## config.mk

```make
export PLATFORM = asap7
export DESIGN_NAME = race_game_controller
export DESIGN_NICKNAME = d
export VERILOG_FILES = /design/src/rtl/race_game_pkg.sv /design/src/rtl/btn_sync_edge.sv /design/src/rtl/race_game_controller.sv
export SDC_FILE = /design/constraint.sdc
export NUM_CORES = 1
export LEC_CHECK = 0
export BUFFER_PORTS_ARGS = -buffer_cell BUFx3_ASAP7_75t_R
export CORE_MARGIN = 1
export CORE_UTILIZATION = 45
export CORNER = TC
export DETAILED_ROUTE_END_ITERATION = 10
export PLACE_DENSITY = 0.65
export SETUP_SLACK_MARGIN = 5.0
export SYNTH_ARGS = -nofsm -noshare
export SYNTH_HDL_FRONTEND = slang
export SYNTH_HIERARCHICAL = 1
export SYNTH_MINIMUM_KEEP_SIZE = 0
export SYNTH_SLANG_ARGS = --single-unit
```

## constraint.sdc

```tcl
# times in ps, capacitances in fF
create_clock -name clk -period 457 [get_ports clk]
set_input_delay 0 -clock clk [delete_from_list [all_inputs] [get_ports clk]]
set_output_delay 0 -clock clk [all_outputs]
set_load 2 [all_outputs]
```

## src/rtl/race_game_pkg.sv

```systemverilog
// Shared types and width constants for the race game control logic.
package race_game_pkg;

    localparam int SCORE_W = 16;
    localparam int LIVES_W = 2;
    localparam int SPEED_W = 3;

    typedef enum logic [1:0] {
        ST_IDLE      = 2'd0,
        ST_PLAYING   = 2'd1,
        ST_CRASH     = 2'd2,
        ST_GAME_OVER = 2'd3
    } state_t;

endpackage

```

## src/rtl/btn_sync_edge.sv

```systemverilog
// Two-flop synchronizer followed by a rising-edge one-shot for a raw push-button.
module btn_sync_edge (
    input  logic clk,
    input  logic rst_n,
    input  logic btn_async,
    output logic pulse
);

    logic sync1_q, sync1_d;
    logic sync2_q, sync2_d;
    logic prev_q, prev_d;

    // Shift the raw button through the synchronizer and keep the previous synced level.
    always_comb begin
        sync1_d = btn_async;
        sync2_d = sync1_q;
        prev_d  = sync2_q;
    end

    // Synchronizer and edge-detect history registers.
    always_ff @(posedge clk or negedge rst_n) begin
        if (!rst_n) begin
            sync1_q <= 1'b0;
            sync2_q <= 1'b0;
            prev_q  <= 1'b0;
        end else begin
            sync1_q <= sync1_d;
            sync2_q <= sync2_d;
            prev_q  <= prev_d;
        end
    end

    // One pulse per rising edge of the synchronized level, so a held button fires once.
    assign pulse = sync2_q & ~prev_q;

endmodule

```

## src/rtl/race_game_controller.sv

```systemverilog
// Game-level sequencer: title -> play -> crash freeze -> game over, with lives,
// score, speed level and the internal_reset pulse back to the collision checker.
module race_game_controller
    import race_game_pkg::*;
#(
    parameter int LIVES_INIT   = 3,
    parameter int CRASH_FRAMES = 120,
    parameter int BLINK_PERIOD = 8,
    parameter int SCORE_DIV    = 30,
    parameter int SPEED_STEP   = 10,
    parameter int MAX_SPEED    = 7,
    parameter int GUARD_CYCLES = 2
) (
    input  logic                clk,
    input  logic                rst_n,
    input  logic                start_btn,
    input  logic                frame_tick,
    input  logic                collision_detected,
    output logic                internal_reset,
    output logic                game_running,
    output logic                crash_blink,
    output logic                game_over,
    output logic [LIVES_W-1:0]  lives,
    output logic [SCORE_W-1:0]  score,
    output logic [SPEED_W-1:0]  speed_level,
    output logic [1:0]          state_o
);

    localparam int FDIV_W  = $clog2(SCORE_DIV + 2);
    localparam int STEP_W  = $clog2(SPEED_STEP + 2);
    localparam int CRASH_W = $clog2(CRASH_FRAMES + 2);
    localparam int BLINK_W = $clog2(BLINK_PERIOD + 2);
    localparam int GUARD_W = $clog2(GUARD_CYCLES + 2);

    localparam logic [FDIV_W-1:0]  FDIV_LAST  = FDIV_W'(SCORE_DIV - 1);
    localparam logic [STEP_W-1:0]  STEP_LAST  = STEP_W'(SPEED_STEP - 1);
    localparam logic [CRASH_W-1:0] CRASH_LAST = CRASH_W'(CRASH_FRAMES - 1);
    localparam logic [BLINK_W-1:0] BLINK_LAST = BLINK_W'(BLINK_PERIOD - 1);
    localparam logic [GUARD_W-1:0] GUARD_LD   = GUARD_W'(GUARD_CYCLES);
    localparam logic [LIVES_W-1:0] LIVES_LD   = LIVES_W'(LIVES_INIT);
    localparam logic [SPEED_W-1:0] SPEED_MAX  = SPEED_W'(MAX_SPEED);
    localparam logic [SCORE_W-1:0] SCORE_SAT  = {SCORE_W{1'b1}};

    state_t               state_q, state_d;
    logic [LIVES_W-1:0]   lives_q, lives_d;
    logic [SCORE_W-1:0]   score_q, score_d;
    logic [SPEED_W-1:0]   speed_q, speed_d;
    logic [FDIV_W-1:0]    frame_div_q, frame_div_d;
    logic [STEP_W-1:0]    step_q, step_d;
    logic [CRASH_W-1:0]   crash_cnt_q, crash_cnt_d;
    logic [BLINK_W-1:0]   blink_cnt_q, blink_cnt_d;
    logic                 crash_blink_q, crash_blink_d;
    logic [GUARD_W-1:0]   guard_q, guard_d;
    logic                 ireset_q, ireset_d;
    logic                 start_pulse;

    btn_sync_edge u_start_sync (
        .clk       (clk),
        .rst_n     (rst_n),
        .btn_async (start_btn),
        .pulse     (start_pulse)
    );

    // Next-state, game counters and the internal_reset request.
    always_comb begin
        state_d       = state_q;
        lives_d       = lives_q;
        score_d       = score_q;
        speed_d       = speed_q;
        frame_div_d   = frame_div_q;
        step_d        = step_q;
        crash_cnt_d   = crash_cnt_q;
        blink_cnt_d   = blink_cnt_q;
        crash_blink_d = crash_blink_q;
        ireset_d      = 1'b0;
        // The guard only starts counting once the reset pulse itself has gone by.
        guard_d       = (guard_q != '0 && !ireset_q) ? guard_q - 1'b1 : guard_q;

        case (state_q)
            ST_IDLE: begin
                if (start_pulse) begin
                    state_d       = ST_PLAYING;
                    lives_d       = LIVES_LD;
                    score_d       = '0;
                    speed_d       = '0;
                    frame_div_d   = '0;
                    step_d        = '0;
                    crash_cnt_d   = '0;
                    blink_cnt_d   = '0;
                    crash_blink_d = 1'b0;
                    ireset_d      = 1'b1;
                    guard_d       = GUARD_LD;
                end
            end
            ST_PLAYING: begin
                if (collision_detected && guard_q == '0) begin
                    // Collision beats a coincident frame tick: no score for that frame.
                    state_d       = ST_CRASH;
                    lives_d       = lives_q - 1'b1;
                    crash_cnt_d   = '0;
                    blink_cnt_d   = '0;
                    crash_blink_d = 1'b1;
                end else if (frame_tick) begin
                    if (frame_div_q == FDIV_LAST) begin
                        frame_div_d = '0;
                        if (score_q != SCORE_SAT) begin
                            score_d = score_q + 1'b1;
                        end
                        if (step_q == STEP_LAST) begin
                            step_d = '0;
                            if (speed_q != SPEED_MAX) begin
                                speed_d = speed_q + 1'b1;
                            end
                        end else begin
                            step_d = step_q + 1'b1;
                        end
                    end else begin
                        frame_div_d = frame_div_q + 1'b1;
                    end
                end
            end
            ST_CRASH: begin
                if (frame_tick) begin
                    if (crash_cnt_q == CRASH_LAST) begin
                        crash_cnt_d   = '0;
                        crash_blink_d = 1'b0;
                        if (lives_q == '0) begin
                            state_d = ST_GAME_OVER;
                        end else begin
                            state_d  = ST_PLAYING;
                            ireset_d = 1'b1;
                            guard_d  = GUARD_LD;
                        end
                    end else begin
                        crash_cnt_d = crash_cnt_q + 1'b1;
                        if (blink_cnt_q == BLINK_LAST) begin
                            blink_cnt_d   = '0;
                            crash_blink_d = ~crash_blink_q;
                        end else begin
                            blink_cnt_d = blink_cnt_q + 1'b1;
                        end
                    end
                end
            end
            ST_GAME_OVER: begin
                // Results stay on display; they are cleared at the next game start.
                if (start_pulse) begin
                    state_d = ST_IDLE;
                end
            end
            default: state_d = ST_IDLE;
        endcase
    end

    // State and counter registers; reset drops straight to IDLE without a reset pulse.
    always_ff @(posedge clk or negedge rst_n) begin
        if (!rst_n) begin
            state_q       <= ST_IDLE;
            lives_q       <= '0;
            score_q       <= '0;
            speed_q       <= '0;
            frame_div_q   <= '0;
            step_q        <= '0;
            crash_cnt_q   <= '0;
            blink_cnt_q   <= '0;
            crash_blink_q <= 1'b0;
            guard_q       <= '0;
            ireset_q      <= 1'b0;
        end else begin
            state_q       <= state_d;
            lives_q       <= lives_d;
            score_q       <= score_d;
            speed_q       <= speed_d;
            frame_div_q   <= frame_div_d;
            step_q        <= step_d;
            crash_cnt_q   <= crash_cnt_d;
            blink_cnt_q   <= blink_cnt_d;
            crash_blink_q <= crash_blink_d;
            guard_q       <= guard_d;
            ireset_q      <= ireset_d;
        end
    end

    assign internal_reset = ireset_q;
    assign game_running   = (state_q == ST_PLAYING);
    assign game_over      = (state_q == ST_GAME_OVER);
    assign crash_blink    = crash_blink_q;
    assign lives          = lives_q;
    assign score          = score_q;
    assign speed_level    = speed_q;
    assign state_o        = state_q;

endmodule

```

[After elaboration in Yosys (flattened, before gate mapping)]
Index checks and enable logic that the tools add are counted.
Storage, ports and cells
  register bits: 50
  bits of input ports: 5
  output and inout bits: 27
  word-level logic and storage cells: 126
Operators by class
  $add $sub $neg: 8
  equality and inequality tests: 22
  multiplexer cells: 61
  bitwise operators: 3
  reduce and logical (&&, ||, !) cells: 18
Operator list (count)
  $mux W16: 5
  $mux W4: 9
  $pmux W16 S2: 1
  $mux W7: 4
  $mux W2: 13
  $pmux W7 S3: 1
  $mux W5: 4
  $reduce_and A5 Y1: 4
  $mux W3: 6
  $add A16 B1 Y16 const B: 1
  $ne A16 B16 Y1 const B: 1
  $ne A2 B1 Y1 const B: 6
  $ne A2 B2 Y1 const B: 6
  $pmux W4 S3: 1
  $pmux W5 S2: 1
  $mux W1: 9
  $add A4 B1 Y4 const B: 2
  $pmux W2 S2: 2
  $pmux W2 S4: 1
  $pmux W4 S2: 1
  $reduce_and A4 Y1: 2
  $add A7 B1 Y7 const B: 1
  $eq A7 B7 Y1 const B: 1
  $reduce_and A7 Y1: 1
  other kinds (21): 29

[Logic depth before layout (Yosys ltp)]
Gate-level depths: netlist of run 1.
  depth after elaboration: 7
  mapped depth: 8

[By module]
Netlist of run 1, hierarchy kept.
By module, submodules not included
  race_game_controller: instances 1, cells each 313, area an instance 42.107 sq um
  btn_sync_edge: instances 1, cells each 7, area an instance 1.458 sq um

[Worst setup path before layout of run 1]
OpenSTA, ideal clock, no wires.
  path type: reg2reg
  start point: register score_q[1], in the netlist score[1]
  end point: register score_q[6], in the netlist score[6]
  setup time: 27.9 ps
  data arrival time: 306.6 ps
  data required time: 429.1 ps
  slack: 122.5 ps
  cell stages (with the launch flop): 7
  path buffers: 1
  period minus slack after synthesis: 334.5 ps
  cell sequence: DFFASRHQNx1 > OR5x2 > OR2x6 > OR5x1 > BUFx6f > OA211x2 > OAI22x1
Between the ends
  word-level cells in the longest chain between the ends: 6
  elaborated cells between the ends (all ways): 9
RTL lines
  start: declaration: line race_game_controller.sv:46  | logic [SCORE_W-1:0] score_q, score_d;
  start signal: assignment: line race_game_controller.sv:172  | score_q <= score_d;
  $add A16 B1 Y16: line race_game_controller.sv:107  | score_d = score_q + 1'b1;
  $mux W16: line race_game_controller.sv:106  | if (score_q != SCORE_SAT) begin
  $mux W16: line race_game_controller.sv:104  | if (frame_div_q == FDIV_LAST) begin
  $mux W16: line race_game_controller.sv:103  | end else if (frame_tick) begin
  $mux W16: line race_game_controller.sv:96  | if (collision_detected && guard_q == '0) begin
  $pmux W16 S2: line race_game_controller.sv:79  | case (state_q)
Several ways; a longest one is shown, not always the timed one. The select of a mux whose other input is x is not followed.
A chain may end at the register's enable or synchronous reset.

[Worst setup path in the final report of run 1]
  start point: register score_q[1], in the netlist score[1]
  end point: register score_q[12], in the netlist score[12]
The elaborated chain is that of the path after synthesis.

==> results of run 1 <==
-- layout make-up --
class | instances | area share, %
Timing Repair Buffer | 43 | 7.13
Multi-Input combinational cell | 204 | 41.6
Sequential cell | 50 | 37.2
Clock buffer | 5 | 0.716
Inverter | 51 | 4.50
Tie cell | 50 | 4.30
Clock inverter | 2 | 0.344
Tap cell | 72 | 4.13
-- kinds of logic (layout without fill, tap and decap cells) --
logic type / Yosys count / count (layout) / synth area share (%)
compound gates: 83 / 83 / 21.5
buf+inv: 64 / 101 / 7.66
flops: 50 / 50 / 43.5
xor+xnor: 2 / 2 / 0.736
other cells: 2 / 50 / 0.201
simple gates: 119 / 119 / 26.4
-- stage by stage --
step / std cells / hold slack, ps / setup WS [ps] / power, mW
floorplan: 368 / -21.2 / 123 / 0.388
CTS: 477 / 2.71 / 64.1 / 0.506
finish: 477 / 4.60 / 58.6 / 0.503
global placement: 461 / 4.13 / 75.4 / 0.448
global route: 477 / 3.41 / 49.6 / 0.527
detailed placement: 461 / 4.11 / 67.1 / 0.451
-- layer usage --
metal | wire length, um | track usage [%] | vias up
M7 | 0 | 0 | -
M6 | 0 | 0 | 0
M5 | 23 | 1.75 | 0
M4 | 72 | 1.89 | 31
M3 | 419 | 15.7 | 199
M2 | 338 | 19.2 | 1824
M1 | - | - | 1237
-- critical path, delay by kind of cell, from the launching register on --
family	cells	cell delay, ps
AND/OR/NAND/NOR	4	271
flip-flops	1	90
AO/OA/AOI/OAI	1	29
-- cell usage in the layout (no fill, tap or decap), types with 6 or more instances in the layout --
cell type	n
BUFx3	34
AOI21x1	11
OR3x1	22
OA211x2	9
NOR2x1	12
DFFASRHQNx1	50
OAI21x1	6
BUFx2	14
OR4x1	7
AO21x1	30
INVx1	49
OA21x2	7
OAI22x1	10
AND4x1	11
NAND2x1	13
AND2x2	13
TIEHIx1	50
AND5x1	6
AND3x1	17
OR2x2	7
-- state kept, by name, summed over array words and instances (netlist names) --
| signal | flops |
|---|---|
| crash_blink | 1 |
| score | 16 |
| internal_reset | 1 |
| frame_div_q | 5 |
| state_o | 2 |
| u_start_sync/sync1_q | 1 |
| guard_q | 2 |
| speed_level | 3 |
| blink_cnt_q | 4 |
| u_start_sync/prev_d | 1 |
| step_q | 4 |
| crash_cnt_q | 7 |
| u_start_sync/prev_q | 1 |
| lives | 2 |
-- power by group --
group / internal, mW / switching [mW] / total, mW
clock network: 0.0135 / 0.0426 / 0.0561
logic: 0.116 / 0.151 / 0.267
registers: 0.139 / 0.0406 / 0.180
total: 0.269 / 0.235 / 0.503
-- how the worst min path moves through the flow --
stage                                   from  cells past startpoint                   end
after floorplan                        rst_n                      0        blink_cnt_q[0]
after global placement             start_btn                      1  u_start_sync/sync1_q
after detailed placement           start_btn                      1  u_start_sync/sync1_q
after CTS                 collision_detected                      5        frame_div_q[0]
after global routing      collision_detected                      5        frame_div_q[0]
final                                  rst_n                      3        crash_cnt_q[1]
-- repair_timing --
action                                 4_1_cts  5_1_grt
gates resized for setup                      0        0
hold buffers                                 9        0
endpoints found under the hold margin       59        0
==> results.cfg, run 1 <==
[drt]
drc_errors = 0
routed_via_density = 6.90
detail_route.wirelength_um = 853
postRouteAntennaNets = 0
num_vias = 3291
detail_route.wl_per_cell_um = 1.79
dr.first_iter.drc_count = 84
first_pass_iters = 4

[power]
cellPowerDensity_mw_per_mm2 = 9890
max-vdd-ir-drop_mv = 2.46
p_leak_nw = 35.2

[synthesis]
synth_commonest_cells = DFFASRHQNx1 (50), INVx1 (49), AO21x1 (30)
synth_area_leader_cell = DFFASRHQNx1
synth_top_area_share_pct = 43.5
netlist-cell-type-count = 34
synthArstFlopShare_pct = 100
synth_area_leaders = DFFASRHQNx1 (44%), AO21x1 (6.0%), INVx1 (4.9%)
number_of_storage_elements_in_the_synthesis_netlist = 50
post_synth_inst_count = 320
ys.warnings.count = 33
synth_area_um2 = 43.6
synthMostInstantiatedCell = DFFASRHQNx1
average_footprint_of_a_synthesized_cell_um2 = 0.136
synth-seq-area-share_pct = 43.5
postSynth.topFlopCell = DFFASRHQNx1

[critical_path]
regToRegSetupSlack_ps = 59
critical-path-slowest-cell = DFFASRHQNx1
reg2reg_to = score[12]
slowest_delay_ps = 90
critPathKind = flip-flop to flip-flop
worst_ep_arrival_time_ps = 452
critical_path_end = score[12]
r2r_start = score[1]
end_kind = flip-flop
critPathRequiredTime_ps = 510
worst_setup_path_start_kind = flip-flop
reg2reg_depth = 5
setup.worst_path.start = score[1]
cp_max_fo = 11
worstPathCellList = OR5x2 -> OR2x6 -> OR5x1 -> NAND2x1 -> OAI22x1

[global_routing]
grt_pass1_vias = 3057
grt_max_degree = 51
track_usage_pct = 7.88
gr-total-overflow = 0
grt_first_pass_wirelength_um = 1450

[placement]
detailedPlacementHpwl_um = 624
detailed_place.area_um2 = 49.7
port_buffers = 31
gpl.final_weighted_congestion = 0.531

[timing]
timing.final.crit_share_pct = 87.2
grt_setup_unrepaired = false
worst_slew_pin_slew_ps = 232
finalWorstPathRequiredPeriod_ps = 398
max_freq_mhz = 2510
setup_tns_ps = 0
report.final.slew_viol_count = 0
clock-skew-final_ps = 7.99
setup_viol = 0
hold_violations = 0
max-slew-margin-rel_pct = 27.4

[floorplan]
boundaryPins = 32
floorplan.core_area_um2 = 95.0
initial_utilization_pct = 45.9
die_area_um2 = 140
die_y_um = 11.8
std_cell_rows = 36
die_x_um = 11.8

[cts]
number_of_h_tree_levels = 2
clock_latency_on_the_worst_skew_pair_ps = 60
clock_sinks = 50
clock_tree_from_tritoncts = built
cts_setup_buffers = 0
ctsRootBufferMaster = BUFx2
tritoncts.num_buffers = 5
clk_pin_slew_worst_paths_ps = 48
clk_path_buf_depth = 2

[cells_and_area]
fin_nets = 410
drive_above_1_share_pct = 23.2
register_area_um2 = 19.0
final_core_utilization_pct = 53.6
antenna_cells_inserted = 0
finish.instance_area_um2 = 50.9
area.growth.synth_to_final_pct = 16.8
num-fill-cells = 549
area_taken_by_multi_input_logic_gates_um2 = 21.2

[outcome]
outcome = finished, final reports clean

[worst_hold_path]
min_path_type = primary input to asynchronous set/reset pin

[flow_run]
drv.max_cap_violation_count = 0
Power figures use the tool's default switching activity.
==> run 2: changes to the inputs <==
--- a/config.mk
+++ b/config.mk
@@ -5,7 +5,9 @@
 export SDC_FILE = /design/constraint.sdc
 export NUM_CORES = 1
 export LEC_CHECK = 0
+export ABC_AREA = 0
 export BUFFER_PORTS_ARGS = -buffer_cell BUFx3_ASAP7_75t_R
+export CORE_ASPECT_RATIO = 0.7
 export CORE_MARGIN = 1
 export CORE_UTILIZATION = 45
 export CORNER = TC
==> results.cfg, run 2 (synthesis results as in run 1) <==
[outcome]
outcome = finished, final reports clean

[floorplan]
std_cell_rows = 30
boundaryPins = 32
die_x_um = 13.8
floorplan.core_area_um2 = 94.9
die_y_um = 10.2
initial_utilization_pct = 45.9
die_area_um2 = 141

[cts]
post_cts_resized = 0
cts_setup_buffers = 0
clk_path_buf_depth = 2
clock_latency_on_the_worst_skew_pair_ps = 59
tritoncts.num_buffers = 5
cts.hold.buffers_added = 8
number_of_h_tree_levels = 2
clock_sinks = 50
clk_pin_slew_worst_paths_ps = 28
ctsRootBufferMaster = BUFx4
clock_tree_from_tritoncts = built

[critical_path]
critical-path-slowest-cell = NAND2x1
critPathBufInv = 0
critPathKind = flip-flop to flip-flop
end_kind = flip-flop
slowest_delay_ps = 86
worstPathCellList = OR5x2 -> OR2x6 -> OR5x1 -> NAND2x1 -> OAI22x1
reg2reg_to = score[11]
worst_ep_arrival_time_ps = 444
reg2reg_depth = 5
worst_setup_path_start_kind = flip-flop
cp_max_fo = 11
critPathRequiredTime_ps = 508
r2r_start = score[1]
regToRegSetupSlack_ps = 64
cpLargestDelayFamily = simple AND/OR/NAND/NOR gates

[drt]
first_pass_iters = 4
drc_errors = 0
postRouteAntennaNets = 0
dr.first_iter.drc_count = 103
detail_route.wirelength_um = 862
num_vias = 3324
detail_route.wl_per_cell_um = 1.85
routed_via_density = 7.13

[timing]
hold_violations = 0
clock-skew-final_ps = 3.90
max_freq_mhz = 2540
finalWorstPathRequiredPeriod_ps = 393
max-slew-margin-rel_pct = 29.7
setup_tns_ps = 0
setup_viol = 0
timing.final.crit_share_pct = 86.0
report.final.slew_viol_count = 0
worst_slew_pin_slew_ps = 225
grt_setup_unrepaired = false

[worst_hold_path]
hold_path_startpoint = frame_tick
worstHoldPathCells = 4
min_path_type = primary input to flip-flop
whs_endpoint = internal_reset

[placement]
detailedPlacementHpwl_um = 621
detailed_place.area_um2 = 49.4
gpl.final_weighted_congestion = 0.532
port_buffers = 31

[cells_and_area]
area.growth.synth_to_final_pct = 16.5
antenna_cells_inserted = 0
final_core_utilization_pct = 53.5
finish.instance_area_um2 = 50.7
drive_above_1_share_pct = 23.4
layout_common_cells = DFFASRHQNx1 (50), TIEHIx1 (50), INVx1 (49)
largest_register_ffs = 16
fin_nets = 410

[global_routing]
use_m2_pct = 19.1
gr-total-overflow = 0
grt_first_pass_wirelength_um = 1360
grt_max_degree = 51
track_usage_pct = 7.53
grtUsagem4_pct = 2.09
gr-usage-m3_pct = 13.7
grt_pass1_vias = 2889
top_usage_layer = M2

[flow_run]
drv.max_cap_violation_count = 0

[power]
post-layout-total-power_uw = 518
p_leak_nw = 35.5
cellPowerDensity_mw_per_mm2 = 10200
max-vdd-ir-drop_mv = 2.09
run 2: cell count changes in the layout (fill, tap and decap cells not counted), sizes merged:
cell / before / now
BUF: 48 / 50
INV: 53 / 52
run 2: final cells by class:
class | instances | area (um^2)
clock buffer | 7 | 0.656
clock inverter | 1 | 0.0729
fill | 506 | 44.2
inverter | 51 | 2.29
multi-input combinational | 204 | 21.2
sequential | 50 | 19.0
tap | 60 | 1.75
tie | 50 | 2.19
timing repair buffer | 43 | 3.65
run 2: how the worst max path moves through the flow:
stage / from / slack (ps) / cells after the start / to
6_report: score[1] / 64 / 5 / score[11]
5_1_grt: score[1] / 55 / 5 / score[11]
4_1_cts: score[1] / 70 / 5 / score[12]
3_5_place_dp: score[1] / 69 / 5 / score[12]
3_3_place_gp: score[1] / 76 / 5 / score[12]
2_1_floorplan: score[1] / 123 / 6 / score[6]
run 2: layer usage:
metal,up-vias,routed length (um)
M2,1861,382
M5,3,22
M3,190,390
M1,1238,-
M4,32,64
M7,-,0
M6,0,2
run 2: report_power, final:
group,internal [mW],switching [mW]
Combinational,0.117,0.149
Clock,0.0252,0.0409
Sequential,0.140,0.0449
Total,0.283,0.235
run 2: metrics by stage:
step / std cells / setup slack [ps] / hold slack (ps)
6_report: 466 / 64.0 / 3.74
5_1_grt: 466 / 55.5 / 2.59
4_1_cts: 466 / 69.7 / 2.78
3_5_place_dp: 450 / 69.5 / 4.11
3_3_place_gp: 450 / 75.7 / 4.02
2_1_floorplan: 368 / 123 / -21.2
run 2: tightest hold or removal path, stage by stage:
cell    delay (ps)
BUFx2           15
BUFx3           19
OA21x2          17
AO21x1          27
==> run 3: changes to the inputs <==
==> constraint.sdc (replaced) <==
# times in ps, capacitances in fF
create_clock -name clk -period 470 [get_ports clk]
set_input_delay 0 -clock clk [delete_from_list [all_inputs] [get_ports clk]]
set_output_delay 0 -clock clk [all_outputs]
set_load 2 [all_outputs]
==> results.cfg, run 3 (synthesis results as in run 1) <==
[power]
post-layout-total-power_uw = 516
max-vdd-ir-drop_mv = 2.11
p_leak_nw = 35.9
cellPowerDensity_mw_per_mm2 = 10100

[critical_path]
cp_max_fo = 11
worst_setup_path_start_kind = flip-flop
critPathKind = flip-flop to flip-flop
critPathRequiredTime_ps = 524
end_kind = flip-flop
r2r_start = score[1]
reg2reg_to = score[12]
worst_ep_arrival_time_ps = 442
regToRegSetupSlack_ps = 82
reg2reg_depth = 5

[timing]
finalWorstPathRequiredPeriod_ps = 388
grt_setup_unrepaired = false
max_freq_mhz = 2580
setup_tns_ps = 0
hold_violations = 0
clock-skew-final_ps = 3.64
report.final.slew_viol_count = 0
worst_slew_pin_slew_ps = 228
max-slew-margin-rel_pct = 28.6
timing.final.crit_share_pct = 82.5
setup_viol = 0

[global_routing]
gr-total-overflow = 0
grt_max_degree = 51
grt_first_pass_wirelength_um = 1350
grt_pass1_vias = 2847
track_usage_pct = 7.52

[cells_and_area]
final_core_utilization_pct = 53.7
largest_register_ffs = 16
area_taken_by_multi_input_logic_gates_um2 = 21.2
layout_common_cells = DFFASRHQNx1 (50), TIEHIx1 (50), INVx1 (49)
antenna_cells_inserted = 0
register_area_um2 = 19.0
drive_above_1_share_pct = 23.4
fin_nets = 410
area.growth.synth_to_final_pct = 17.1
num-fill-cells = 537

[drt]
m4_length_um = 73
routed-wl-m3_um = 371
num_vias = 3310
dr.first_iter.drc_count = 92
detail_route.wirelength_um = 844
first_pass_iters = 4
postRouteAntennaNets = 0
detail_route.wl_per_cell_um = 1.81
routed_via_density = 7.10
wirelength_m2_um = 369
drc_errors = 0

[placement]
detailedPlacementHpwl_um = 614
port_buffers = 31
gpl.final_weighted_congestion = 0.537

[outcome]
outcome = finished, final reports clean

[floorplan]
std_cell_rows = 30
boundaryPins = 32
floorplan.core_area_um2 = 94.9
initial_utilization_pct = 45.9
die_y_um = 10.2
die_x_um = 13.8
die_area_um2 = 141

[cts]
cts.hold.buffers_added = 8
tritoncts.num_buffers = 5
number_of_h_tree_levels = 2
clock_latency_on_the_worst_skew_pair_ps = 59
ctsRootBufferMaster = BUFx4
clock_sinks = 50
cts_setup_buffers = 0
clk_pin_slew_worst_paths_ps = 28
clk_path_buf_depth = 2
clock_tree_from_tritoncts = built
post_cts_resized = 0

[worst_hold_path]
whs_endpoint = internal_reset
worstHoldPathCells = 4
min_path_type = primary input to flip-flop
hold_path_startpoint = frame_tick

[flow_run]
drv.max_cap_violation_count = 0
## run 3: changes by cell type in the layout (fill, tap and decap cells not counted)
cell / change
BUFx10: +2
BUFx2: -2
## run 3: power breakdown
group | leakage, nW | switching [mW] | internal [mW]
logic | 27.0 | 0.145 | 0.114
clock network | 1.29 | 0.0405 | 0.0380
registers | 7.66 | 0.0429 | 0.136
## run 3: routing by layer
metal / part of all wire (%) / GRT usage [%]
M2: 44 / 18.6
M3: 44 / 13.5
M4: 8.6 / 2.45
M5: 3.6 / 2.33
M6: 0 / 0
M7: 0 / 0
## run 3: worst max-delay path, stage by stage (launching register included)
cell and delay (ps):
DFFASRHQNx1 83, OR5x2 76, OR2x6 36, OR5x1 70, NAND2x1 85, OAI22x1 29
## run 3: layout make-up
cell class	instances	area share [%]
tie	50	4.29
sequential	50	37.2
clock inverter	1	0.143
tap	60	3.43
timing repair buffer	43	7.15
multi-input combinational	204	41.5
inverter	51	4.49
clock buffer	7	1.80
## run 3: how the worst max path moves through the flow
stage                         from        end  slack [ps]  depth (start not counted)
after global placement    score[1]  score[12]          90                          5
after CTS                 score[1]  score[12]          87                          5
after floorplan           score[1]   score[6]         136                          6
after detailed placement  score[1]  score[12]          87                          5
final                     score[1]  score[12]          82                          5
after global routing      score[1]  score[12]          73                          5
## run 3: per-stage QoR
stage	cells	cell area, um^2	setup WS [ps]	hold WS [ps]
after detailed placement	450	49.4	86.8	4.12
after CTS	466	51.0	86.6	1.81
after floorplan	368	45.7	136	-21.2
final	466	51.0	82.3	4.48
after global placement	450	49.4	89.7	4.11
after global routing	466	51.0	73.2	1.50
